--- config.mk ---
export PLATFORM = asap7
export DESIGN_NAME = sender_buf
export DESIGN_NICKNAME = d
export VERILOG_FILES = /design/src/rtl/sender_pkg.sv /design/src/rtl/sender_mem.sv /design/src/rtl/sender_buf.sv
export SDC_FILE = /design/constraint.sdc
export NUM_CORES = 1
export LEC_CHECK = 0
export BUFFER_PORTS_ARGS = -buffer_cell BUFx2_ASAP7_75t_R
export CORE_UTILIZATION = 45
export CORNER = TC
export CTS_BUF_LIST = BUFx8_ASAP7_75t_R
export DETAILED_ROUTE_END_ITERATION = 7
export PLACE_DENSITY = 0.61
export REMOVE_ABC_BUFFERS = 1
export SLEW_MARGIN = 20
export SYNTH_ARGS = -nofsm -noshare
export SYNTH_HDL_FRONTEND = slang
export SYNTH_HIERARCHICAL = 1
export SYNTH_MINIMUM_KEEP_SIZE = 0
export SYNTH_SLANG_ARGS = --single-unit
export TNS_END_PERCENT = 100
--- constraint.sdc ---
# times in ps, capacitances in fF
create_clock -name clk -period 1860 [get_ports clk]
set_input_delay 186 -clock clk [delete_from_list [all_inputs] [get_ports clk]]
set_output_delay 186 -clock clk [all_outputs]
set_load 5 [all_outputs]
--- src/rtl/sender_pkg.sv ---
// -----------------------------------------------------------------------------
// sender_pkg
//   Shared definitions for the sender buffer slice:
//     - default word width and buffer depth
//     - FSM state type and encodings (IDLE / REQ / REL)
//     - eff_len(): maps a requested transfer length onto the number of words
//       actually sent (0 or anything above the depth means "whole buffer")
// -----------------------------------------------------------------------------
package sender_pkg;

    localparam int DEF_DATA_W = 16;
    localparam int DEF_DEPTH  = 16;

    // FSM state encoding; kept as plain constants so older code that compares
    // against raw 2-bit values keeps working.
    typedef logic [1:0] state_t;

    localparam state_t ST_IDLE = 2'd0;
    localparam state_t ST_REQ  = 2'd1;
    localparam state_t ST_REL  = 2'd2;

    // Number of words a transfer will send for a given requested length.
    function automatic int unsigned eff_len(input int unsigned len,
                                            input int unsigned depth);
        if ((len == 32'd0) || (len > depth)) begin
            return depth;
        end else begin
            return len;
        end
    endfunction

endpackage

--- src/rtl/sender_mem.sv ---
// -----------------------------------------------------------------------------
// sender_mem
//   Register-array word store for the sender buffer. One synchronous write
//   port, one asynchronous read port. Reset loads every word with its own
//   address (zero-extended / truncated to DATA_W) so a freshly reset buffer
//   sends a recognisable ramp.
//
//   Ports
//     clk    : rising-edge clock
//     rst    : asynchronous, active-high reset (loads the address ramp)
//     we     : write enable
//     waddr  : write address
//     wdata  : write data
//     raddr  : read address
//     rdata  : read data (combinational from raddr)
// -----------------------------------------------------------------------------
module sender_mem #(
    parameter  int DATA_W = 16,
    parameter  int DEPTH  = 16,
    localparam int AW     = $clog2(DEPTH)
) (
    input  logic              clk,
    input  logic              rst,
    input  logic              we,
    input  logic [AW-1:0]     waddr,
    input  logic [DATA_W-1:0] wdata,
    input  logic [AW-1:0]     raddr,
    output logic [DATA_W-1:0] rdata
);

    logic [DATA_W-1:0] mem_r [DEPTH];

    // Word storage: ramp initialisation on reset, single write port otherwise.
    always_ff @(posedge clk or posedge rst) begin
        if (rst) begin
            for (int i = 0; i < DEPTH; i++) begin
                mem_r[i] <= DATA_W'(i);
            end
        end else if (we) begin
            mem_r[waddr] <= wdata;
        end
    end

    assign rdata = mem_r[raddr];

endmodule

--- src/rtl/sender_buf.sv ---
// -----------------------------------------------------------------------------
// sender_buf
//   Small transmit buffer. Words are written into a circular store while the
//   block is idle; a start request then plays out a number of words to a
//   receiver over a four-phase Request/Ack handshake.
//
//   Parameters
//     DATA_W       : word width in bits
//     DEPTH        : number of buffered words (power of two, >= 2)
//     OLDEST_FIRST : 0 = play out from address 0 upward,
//                    1 = play out from the write pointer (oldest word first)
//
//   Ports
//     clk        : rising-edge clock
//     Reset      : asynchronous, active-high reset
//     write      : store data at the write pointer (idle only)
//     data       : word to store
//     start      : begin a transfer (idle only)
//     len        : words to send, sampled with start (0 or >DEPTH = DEPTH)
//     Ack        : receiver acknowledge
//     Request    : sdrDataOut is valid and awaiting Ack
//     sdrDataOut : word being offered (registered, stable while Request=1)
//     busy       : transfer in progress (state REQ or REL)
//     done       : one-cycle pulse after the last word's handshake completes
//     wr_drop    : one-cycle pulse when a write arrives while busy
// -----------------------------------------------------------------------------
module sender_buf
    import sender_pkg::*;
#(
    parameter  int DATA_W       = DEF_DATA_W,
    parameter  int DEPTH        = DEF_DEPTH,
    parameter  int OLDEST_FIRST = 0,
    localparam int AW           = $clog2(DEPTH),
    localparam int LW           = AW + 1
) (
    input  logic              clk,
    input  logic              Reset,
    input  logic              write,
    input  logic [DATA_W-1:0] data,
    input  logic              start,
    input  logic [LW-1:0]     len,
    input  logic              Ack,
    output logic              Request,
    output logic [DATA_W-1:0] sdrDataOut,
    output logic              busy,
    output logic              done,
    output logic              wr_drop
);

    // -------------------------------------------------------------------------
    // State and datapath registers
    // -------------------------------------------------------------------------
    state_t            state_r;
    state_t            state_nxt_s;
    logic [AW-1:0]     wptr_r;
    logic [AW-1:0]     rptr_r;
    logic [LW-1:0]     rem_r;
    logic              request_r;
    logic [DATA_W-1:0] dout_r;
    logic              busy_r;
    logic              done_r;
    logic              wr_drop_r;

    // -------------------------------------------------------------------------
    // Combinational helpers
    // -------------------------------------------------------------------------
    logic              idle_s;
    logic              mem_we_s;
    logic [AW-1:0]     wptr_inc_s;
    logic [AW-1:0]     start_ptr_s;
    logic [AW-1:0]     raddr_s;
    logic [DATA_W-1:0] rdata_s;
    logic [DATA_W-1:0] first_word_s;
    logic [LW-1:0]     len_eff_s;

    assign idle_s     = (state_r == ST_IDLE);
    // Writes are only honoured while idle; while busy they are dropped.
    assign mem_we_s   = idle_s && write;
    assign wptr_inc_s = wptr_r + AW'(1);
    assign len_eff_s  = LW'(eff_len(32'(len), 32'(DEPTH)));

    // Start address of a new transfer. In oldest-first mode a write in the
    // same cycle as start has already advanced the pointer, so the oldest
    // word sits one past the address being written.
    always_comb begin
        start_ptr_s = {AW{1'b0}};
        if (OLDEST_FIRST != 0) begin
            if (write) begin
                start_ptr_s = wptr_inc_s;
            end else begin
                start_ptr_s = wptr_r;
            end
        end else begin
            start_ptr_s = {AW{1'b0}};
        end
    end

    // While idle the read port looks at the address the next transfer will
    // open with, so the first word can be registered in the start cycle.
    always_comb begin
        raddr_s = rptr_r;
        if (idle_s) begin
            raddr_s = start_ptr_s;
        end else begin
            raddr_s = rptr_r;
        end
    end

    // First-word bypass: a write and start in the same cycle may target the
    // very address being read (address 0 in from-zero mode); the memory does
    // not hold the new word yet, so take it straight from the data input.
    always_comb begin
        first_word_s = rdata_s;
        if (mem_we_s && (wptr_r == raddr_s)) begin
            first_word_s = data;
        end else begin
            first_word_s = rdata_s;
        end
    end

    sender_mem #(
        .DATA_W (DATA_W),
        .DEPTH  (DEPTH)
    ) u_mem (
        .clk   (clk),
        .rst   (Reset),
        .we    (mem_we_s),
        .waddr (wptr_r),
        .wdata (data),
        .raddr (raddr_s),
        .rdata (rdata_s)
    );

    // Next-state logic for the four-phase handshake FSM.
    always_comb begin
        state_nxt_s = state_r;
        case (state_r)
            ST_IDLE: begin
                if (start) begin
                    state_nxt_s = ST_REQ;
                end else begin
                    state_nxt_s = ST_IDLE;
                end
            end
            ST_REQ: begin
                if (Ack) begin
                    state_nxt_s = ST_REL;
                end else begin
                    state_nxt_s = ST_REQ;
                end
            end
            ST_REL: begin
                // Ack must fall before the next word is offered, so a held
                // Ack can never accept more than one word.
                if (Ack) begin
                    state_nxt_s = ST_REL;
                end else if (rem_r != {LW{1'b0}}) begin
                    state_nxt_s = ST_REQ;
                end else begin
                    state_nxt_s = ST_IDLE;
                end
            end
            default: begin
                state_nxt_s = ST_IDLE;
            end
        endcase
    end

    // FSM state and status flags (busy, done, wr_drop), all registered.
    always_ff @(posedge clk or posedge Reset) begin
        if (Reset) begin
            state_r   <= ST_IDLE;
            busy_r    <= 1'b0;
            done_r    <= 1'b0;
            wr_drop_r <= 1'b0;
        end else begin
            state_r   <= state_nxt_s;
            busy_r    <= (state_nxt_s != ST_IDLE);
            done_r    <= (state_r == ST_REL) && (state_nxt_s == ST_IDLE);
            wr_drop_r <= write && !idle_s;
        end
    end

    // Write pointer: advances with every accepted write, wrapping at DEPTH.
    always_ff @(posedge clk or posedge Reset) begin
        if (Reset) begin
            wptr_r <= {AW{1'b0}};
        end else if (mem_we_s) begin
            wptr_r <= wptr_inc_s;
        end
    end

    // Transfer datapath: read pointer, remaining count, Request and the
    // registered output word.
    always_ff @(posedge clk or posedge Reset) begin
        if (Reset) begin
            rptr_r    <= {AW{1'b0}};
            rem_r     <= {LW{1'b0}};
            request_r <= 1'b0;
            dout_r    <= {DATA_W{1'b0}};
        end else begin
            case (state_r)
                ST_IDLE: begin
                    if (start) begin
                        rem_r     <= len_eff_s;
                        rptr_r    <= start_ptr_s;
                        request_r <= 1'b1;
                        dout_r    <= first_word_s;
                    end
                end
                ST_REQ: begin
                    if (Ack) begin
                        request_r <= 1'b0;
                        rptr_r    <= rptr_r + AW'(1);
                        rem_r     <= rem_r - LW'(1);
                    end
                end
                ST_REL: begin
                    // No writes happen while busy, so the plain memory read
                    // is current here.
                    if (!Ack && (rem_r != {LW{1'b0}})) begin
                        request_r <= 1'b1;
                        dout_r    <= rdata_s;
                    end
                end
                default: begin
                    request_r <= 1'b0;
                end
            endcase
        end
    end

    assign Request    = request_r;
    assign sdrDataOut = dout_r;
    assign busy       = busy_r;
    assign done       = done_r;
    assign wr_drop    = wr_drop_r;

endmodule
-- Yosys cells after proc, flatten, opt, wreduce, memory -nomap -nowiden
Index checks and enable logic that the tools add are counted.
- $add $sub $neg: 3
- $lt $le $gt $ge: 4
- equality and inequality tests: 6
- muxes and demuxes: 27
- bitwise gates (word level): 2
- reduce and logical (&&, ||, !) cells: 19
- operators by type and width (operator ; count):
    256-bit bitwise mux ; 1
    16-bit two-way mux ; 6
    16-bit binary-select mux with 4-bit select ; 1
    16-bit demux with 4-bit select ; 1
    16-bit case mux with 2 select lines ; 1
    5-bit two-way mux ; 3
    4-bit two-way mux ; 3
    5-bit greater-or-equal comparator (second input constant) ; 2
    4-bit inverter with 5-bit output ; 2
    5-bit case mux with 2 select lines ; 1
    3-bit AND reduction ; 3
    4-bit by 1-bit adder with 4-bit output (second input constant) ; 2
    4-bit case mux with 2 select lines ; 1
    1-bit logical AND ; 6
    2-bit case mux with 3 select lines ; 1
    2-bit nonzero test ; 3
    5-bit > comparator (second input constant) ; 1
    5-bit logical NOT ; 1
    5-bit by 1-bit < comparator with 1-bit output (second input constant) ; 1
    1-bit two-way mux ; 5
    5-bit nonzero test ; 1
    5-bit by 1-bit subtractor with 5-bit output (second input constant) ; 1
    4-bit == test ; 1
    2-bit logical NOT ; 2
    8 further kinds ; 11
- bits in registers: 291
- input port bits: 26
- output and inout port bits: 20

-- Longest topological paths before layout
Gate-level depths: netlist of the first run.
- depth after elaboration: 9
- mapped depth: 12
- depth with buffers taken out: 8

-- Modules after synthesis
The synthesis of the first run kept the hierarchy.
- modules (own cells, without submodules) (module ; instances ; cells each ; area an instance (sq um) ; seq. area each (sq um)):
    sender_mem ; 1 ; 1352 ; 199.236 ; 97.044
    sender_buf ; 1 ; 197 ; 29.306 ; 13.268

-- Least setup slack after synthesis of the first run
OpenSTA, ideal clock, no wires.
- kind: in2reg
- start point: input write
- end point: register u_mem/mem_r[244] (netlist bit)
- setup time: 18.8 ps
- arrival: 390.3 ps
- slack: 1450.8 ps
- cell stages on the path: 8
- path through: AND3x1 BUFx6f INVx1 OR5x1 BUFx3 BUFx3 NAND2x1 OA21x2
- word-level cells in the longest chain between the ends: 1
- ends and longest elaborated chain (item ; line ; text):
    from (decl) ; sender_buf.sv:38 ; input logic write,
    1-bit logical AND ; sender_buf.sv:78 ; assign mem_we_s = idle_s && write;
    named net mem_we_s ; sender_buf.sv:68 ; logic mem_we_s;
    to (signal, indexed assignment) ; sender_mem.sv:37 ; mem_r[i] <= DATA_W'(i);
    to (signal, indexed assignment) ; sender_mem.sv:40 ; mem_r[waddr] <= wdata;
    to (decl) ; sender_mem.sv:31 ; logic [DATA_W-1:0] mem_r [DEPTH];
The timed path passes the listed nets, and every way through them passes these cells.
A chain may end at the register's enable or synchronous reset.

-- Worst setup path after layout of the first run
- start point: register state_r[1]
- end point: register dout_r[1] (netlist: sdrDataOut[1])
- word-level cells in the longest chain between the ends: 9
- elaborated cells between the ends (all ways): 18
- ends and longest elaborated chain (item ; line ; text):
    from (decl) ; sender_buf.sv:53 ; state_t state_r;
    from (signal assigned) ; sender_buf.sv:177 ; state_r <= state_nxt_s;
    2-bit logical NOT (*) ; sender_buf.sv:76 ; assign idle_s = (state_r == ST_IDLE);
    4-bit two-way mux (*) ; sender_buf.sv:102 ; if (idle_s) begin
    named net raddr_s[0] ; sender_buf.sv:71 ; logic [AW-1:0] raddr_s;
    4-bit inverter with 5-bit output (implied by the code) (*) ; sender_mem.sv:44 ; assign rdata = mem_r[raddr];
    16-bit binary-select mux with 4-bit select (*) ; sender_mem.sv:44 ;
    16-bit two-way mux (implied by the code) (*) (2 in a row) ; sender_mem.sv:44 ;
    named net rdata_s[1] ; sender_buf.sv:72 ; logic [DATA_W-1:0] rdata_s;
    16-bit two-way mux ; sender_buf.sv:114 ; if (mem_we_s && (wptr_r == raddr_s)) begin
    16-bit two-way mux ; sender_buf.sv:204 ; if (start) begin
    16-bit case mux with 2 select lines (*) ; sender_buf.sv:202 ; case (state_r)
    to (signal assigned) ; sender_buf.sv:200 ; dout_r <= {DATA_W{1'b0}};
    to (signal assigned) ; sender_buf.sv:208 ; dout_r <= first_word_s;
    to (signal assigned) ; sender_buf.sv:223 ; dout_r <= rdata_s;
    to (decl) ; sender_buf.sv:59 ; logic [DATA_W-1:0] dout_r;
Mark *: on every way through the listed nets, which the timed path passes. The rest lies on a longest branch. The select of a mux whose other input is x is not followed.

==> summary.txt, run 1 <==
Run status
  • Run status: complete, but fails checks
  • Failing checks: max-slew violations

Worst setup path
  • CP Capture Type: flop
  • CP Class: flop to flop
  • Critical Path AT: slightly above 700 ps
  • Startpoint types: flop
  • WP data required: around 1900 ps
  • Critical Path Fanout Max: 182

Global routing
  • First-pass GRT wire length: roughly 7.6 mm
  • GRT M3 Usage: 19.3%
  • Largest net degree at the start of global routing: 183
  • GR M4 Demand/Resource: 2.33%
  • M2 Track Usage GR: around a quarter
  • Total GRT Usage: 9.91%
  • Total grt overflow: 0
  • GRT busiest layer: M2
  • Number of global-route vias before repair: 13400

CTS
  • TritonCTS Sinks: 291
  • Post-CTS Setup Repair Bufs: 0
  • Clock Latency Late Sink: 84 ps
  • Root buffer cell: BUFx8
  • Reg clk slew, reported paths: 15 ps
  • CTS Buf Count: 38
  • Post-CTS Resized: 0
  • Maximum buffer depth of the clock tree: 3
  • CTS H-tree depth: 2
  • CTS tree: done
  • Hold buffer count at cts: 0

Place
  • Dpl hpwl: 2.81 mm
  • Placer congestion estimate: 0.553
  • Placed cells: approximately 1900
  • Port bufs: 45

Detailed routing
  • Drt initial violations: 443
  • Antenna Nets Post-Route: 0
  • Detailed-router iteration count before antenna repair: 4
  • DR WL M4: 518 microns
  • Routed wire length: between 5 and 6 mm
  • Vias per std cell: 7.62
  • Total number of vias: 15300
  • Routed length per instance: about 2.5 microns
  • M3 routed WL: 2.38 mm
  • Post-route DRC: 0
  • Length of routed wiring on M2: 2.05 mm

Final layout
  • Area grow syn2layout: 8.15%
  • Fin cells: approximately 2000
  • Nets: 1841
  • Ant diodes: 0
  • Share of cells above drive strength 1: 32.0%

Floorplan
  • Initial core utilization: around 45%
  • Top Ports: 46
  • Die Y: 24.5 microns
  • Die area: around 600 sq um
  • Placeable Area: 503 sq um
  • Die Wd: 24.5 microns
  • Row count: 83

Synthesis
  • Synth top area cells: DFFASRHQNx1, NAND2x1, OA21x2, OA211x2, INVx1
  • Register area share after synthesis: 48.3%
  • Post-synth cell types: 38
  • Synth Warn #: 33
  • Mean post-synth cell area: 0.148 sq um
  • Async SR Flop Fraction: 100%
  • Yosys top cell by area: DFFASRHQNx1
  • Primary FF master, synth: DFFASRHQNx1
  • Synthesized area: 229 sq um
  • Commonest cells post-synth: NAND2x1, DFFASRHQNx1, OA21x2, INVx1, OA211x2
  • Synth top area share: between 40 and 50%
  • Syn Inst Count: between 1500 and 2000
  • Most frequent cell after synthesis: NAND2x1
  • FF+latch count, synth: just under 300

STA
  • Slew @ Worst Pin: 538 ps
  • Setup TNS: 0 ps
  • RSZ-0062 raised after global routing: false
  • Skew final: 4.92 ps
  • Final setup vio count: 0
  • Min Clock Period, post-route: about 650 ps
  • Fin crit share: 34.8%
  • Final hold violations: 0
  • Max_slew headroom: -68.2%
  • Max-slew violations: 125
  • Peak Freq: ~1500 MHz

Pwr
  • Max rail drop VDD: roughly 1.3 mV
  • Pwr Density: ~3700 mW/mm^2
  • Pleak: 176 nW

Min path
  • Min-Delay Path Class: flop to flop

Flow run
  • Max-cap violations: 0
==> metrics by stage <==
step / hold WS, ps / instance area (sq um) / worst slack, ps / power, mW / util (%)
6_report: 56.6 / 247 / 1212 / 0.920 / 49.1
3_5_place_dp: 56.7 / 238 / 1307 / 0.761 / 47.2
4_1_cts: 56.6 / 247 / 1304 / 0.919 / 49.1
2_1_floorplan: 54.8 / 228 / 649 / 0.729 / -
3_3_place_gp: 56.1 / 238 / 1291 / 0.759 / 47.2
5_1_grt: 58.6 / 247 / 1272 / 0.950 / 49.1
==> layer usage <==
layer / share of wire [%] / up-vias
M1: - / 5388
M2: 41 / 8899
M3: 47 / 943
M4: 10 / 81
M5: 2.0 / 0
M6: 0 / 0
M7: 0 / -
==> final cells by class <==
| cell class | count | area [sq um] |
|---|---|---|
| clock buffer | 49 | 8.57 |
| timing repair buffer | 66 | 5.29 |
| tap | 166 | 4.84 |
| tie | 291 | 12.7 |
| inverter | 170 | 7.52 |
| multi-input combinational | 957 | 97.0 |
| fill | 2668 | 256 |
| clock inverter | 19 | 0.860 |
| sequential | 291 | 110 |
==> report_power, final <==
part	leakage, nW	internal [mW]	switching (mW)
Clock	12.2	0.0905	0.0679
Sequential	56.9	0.313	0.0673
Combinational	106	0.209	0.172
Total	176	0.613	0.307
==> worst paths after layout <==
kind	to	cells past startpoint	start	slack [ps]
worst max-delay path	sdrDataOut[1]$_DFFE_PP0P_	9	state_r[1]$_DFF_PP0_	1212
worst min-delay path	rem_r[3]$_DFFE_PP0P_	1	rem_r[3]$_DFFE_PP0P_	57
worst max register to register	sdrDataOut[1]$_DFFE_PP0P_	9	state_r[1]$_DFF_PP0_	1212
worst min register to register	rem_r[3]$_DFFE_PP0P_	1	rem_r[3]$_DFFE_PP0P_	57
max in group asynchronous	u_mem/mem_r[0]$_DFFE_PP1P_	3	Reset	1517
min in group asynchronous	u_mem/mem_r[237]$_DFFE_PP0P_	2	Reset	115
==> registers in the layout, summed over array words and instances, names as in the netlist <==
register     cells
rem_r            5
done             1
state_r          2
rptr_r           4
u_mem/mem_r    256
wptr_r           4
Request          1
wr_drop          1
sdrDataOut      16
busy             1
==> worst max-delay path: stages (launching register included) <==
cell         delay, ps
DFFASRHQNx1         98
AND2x2              50
NOR2x1              17
BUFx10              41
BUFx3              141
OA211x2             70
OA33x2              43
AND2x4              21
NAND2x1             12
AOI22x1             14
==> cell usage in the layout (no fill, tap or decap), types with 6 or more instances in the layout <==
cell type      n
AND2x2        10
AND2x4        17
AND3x1         6
AO21x1         9
AOI21x1       17
AOI22x1       19
BUFx2         45
BUFx3         19
BUFx8         49
DFFASRHQNx1  291
INVx1        183
NAND2x1      408
OA211x2      128
OA21x2       263
OA33x2        32
OR3x1          6
OR5x1          6
TIEHIx1      291
XNOR2x2        6
==> cell families after synthesis <==
family / synth area share, %
XOR/XNOR: 0.421
flip-flops: 48.3
other: 0.0383
AND/OR/NAND/NOR: 18.9
AO/OA/AOI/OAI: 23.1
buffers and inverters: 9.23
Note: power is estimated with default switching activity, not from simulation.
==> run 2, diff against run 1 <==
clock period = 610 ps   (was 1860 ps; I/O delays follow)
==> run 2 against run 1 <==
Against the previous run: the flow finishes with violations (negative hold slack, max-slew violations); worst hold slack worse by 58 ps; worst setup slack got worse by 1100 ps; critical path depth down 1; final area is essentially flat; register-to-register slack worse by 1100 ps; die area is the same; clock-buffer cell count is 4 lower; sequential share of layout area is essentially flat; sequential cell count did not move; via count is essentially flat.
==> summary.txt, run 2 (synthesis results as in run 1) <==
Place
  • Placer congestion estimate: between 0.5 and 0.6
  • Placed cells: 1942
  • Dpl hpwl: around 2.7 mm
  • Port bufs: 45

Detailed routing
  • Highest Signal Layer: M6
  • Detailed-router iteration count before antenna repair: 4
  • Vias per std cell: 7.62
  • Drt initial violations: around 320
  • Length of routed wiring on M2: 2.07 mm
  • DR WL M4: 460 microns
  • M3 routed WL: approximately 2.4 mm
  • Total number of vias: 15300
  • Post-route DRC: 0
  • Routed length per instance: 2.48 microns
  • Antenna Nets Post-Route: 0
  • Routed wire length: around 5 mm

CTS
  • TritonCTS Sinks: 291
  • CTS tree: done
  • CTS H-tree depth: 2
  • Root buffer cell: BUFx8
  • Maximum buffer depth of the clock tree: 3
  • Reg clk slew, reported paths: around 15 ps
  • Post-CTS Resized: 0
  • CTS Buf Count: 38
  • Clock Latency Late Sink: 83 ps

Worst setup path
  • Reg2reg path depth: 8
  • Flop-to-flop setup slack: 105 ps
  • Critical Path Fanout Max: 144
  • Crit-path cells: AND2x2 > NOR2x1 > BUFx10 > OA211x2 > OA33x2 > AND2x4 > NAND2x1 > AOI22x1
  • Critical Path AT: 576 ps
  • FF-to-FF End: sdrDataOut[3]$_DFFE_PP0P_
  • Critical R2R Launch: state_r[1]$_DFF_PP0_
  • Slowest cell delay on critical path: ~96 ps
  • CP Class: flop to flop
  • Slowest cell on the critical path: DFFASRHQNx1
  • Critical path buffers and inverters: 1
  • CP Capture Type: flop
  • Startpoint types: flop
  • Largest delay contributor family on the critical path: compound AO/OA/AOI/OAI gates
  • WP data required: 681 ps

Global routing
  • Number of global-route vias before repair: 13200
  • Total GRT Usage: 9.88%
  • Total grt overflow: 0
  • First-pass GRT wire length: 7.59 mm
  • Largest net degree at the start of global routing: around 150

Final layout
  • Top reg by flops: u_mem/mem_r
  • Leading cell type in the layout, fill and taps excluded: NAND2x1
  • Fillers: 2577
  • Max reg flops: 256
  • Area grow syn2layout: 8.13%
  • Commonest cells after routing, fill and taps aside: NAND2x1, DFFASRHQNx1, TIEHIx1
  • Nets: 1846
  • Final core utilization: 49.1%
  • Ant diodes: 0
  • Share of cells above drive strength 1: 32.0%
  • Fin cells: 2008

Floorplan
  • Die area: 602 sq um
  • Die Wd: 24.5 microns
  • Initial core utilization: 45.4%
  • Top Ports: 46
  • Placeable Area: 503 sq um
  • Row count: 83
  • Die Y: 24.5 microns

STA
  • Max-slew violations: 26
  • Fin crit share: 82.7%
  • WHS: -1.45 ps
  • Final hold violations: 1
  • Max_slew headroom: -5.96%
  • Slew @ Worst Pin: 339 ps
  • RSZ-0062 raised after global routing: false
  • Min Clock Period, post-route: 505 ps
  • Peak Freq: 1980 MHz
  • Final setup vio count: 0
  • Skew final: 4.34 ps

Pwr
  • Pleak: 176 nW
  • Max rail drop VDD: about 5.2 mV
  • Design Power: 2.78 mW
  • Pwr Density: 11200 mW/mm^2

Flow run
  • Max-cap violations: 0

Run status
  • Failing checks: negative hold slack, max-slew violations
  • Run status: complete, but fails checks

Min path
  • Min-Delay Path Class: input pin to async pin
==> run 2: cell types whose count changed in the layout (fill, tap and decap cells not counted) <==
cell	delta
BUFx6f	+6
BUFx3	-5
BUFx2	+4
BUFx8	-4
INVx1	-2
INVx2	-1
INVx3	+1
==> run 2: worst max path at each step <==
stage | slack, ps | from | cells after the start | to
floorplan | -567 | state_r[1]$_DFF_PP0_ | 7 | sdrDataOut[3]$_DFFE_PP0P_
global placement | 170 | state_r[1]$_DFF_PP0_ | 6 | u_mem/mem_r[95]$_DFFE_PP0P_
detailed placement | 166 | state_r[1]$_DFF_PP0_ | 6 | u_mem/mem_r[82]$_DFFE_PP0P_
CTS | 161 | state_r[1]$_DFF_PP0_ | 6 | u_mem/mem_r[92]$_DFFE_PP0P_
global route | 142 | state_r[1]$_DFF_PP0_ | 6 | u_mem/mem_r[84]$_DFFE_PP0P_
finish | 105 | state_r[1]$_DFF_PP0_ | 8 | sdrDataOut[3]$_DFFE_PP0P_
==> run 2: layer usage <==
layer | global-route usage (%) | vias to the layer above
M7 | 0 | -
M6 | 0 | 0
M5 | 2.01 | 3
M4 | 1.82 | 89
M3 | 19.2 | 918
M2 | 25.6 | 8900
M1 | - | 5392
==> run 2: area by class of cell <==
class                           instances  area [sq um]  share of cell area, %
Clock inverter                         17         0.787                  0.319
Tap cell                              166          4.84                   1.96
Clock buffer                           45          7.87                   3.19
Timing Repair Buffer                   71          6.02                   2.44
Multi-Input combinational cell        957          97.0                   39.3
Sequential cell                       291           110                   44.6
Tie cell                              291          12.7                   5.15
Inverter                              170          7.52                   3.04
==> run 2: power by group <==
group | internal (mW) | total [mW] | switching, mW | leakage, nW
clock network | 0.254 | 0.461 | 0.207 | 11.3
registers | 0.955 | 1.16 | 0.204 | 56.9
logic | 0.639 | 1.16 | 0.521 | 108
total | 1.85 | 2.78 | 0.932 | 176
==> run 2: per-stage QoR <==
stage,setup WS (ps),cell area (sq um),TNS [ps]
4_1_cts,161,247,0
6_report,105,247,0
3_3_place_gp,170,238,0
3_5_place_dp,166,238,0
5_1_grt,142,247,0
2_1_floorplan,-567,228,-68635
==> run 2: timing repair <==
item,4_1_cts,5_1_grt
hold buffers,4,0
setup buffers,0,0
hold endpoints to repair,4,0
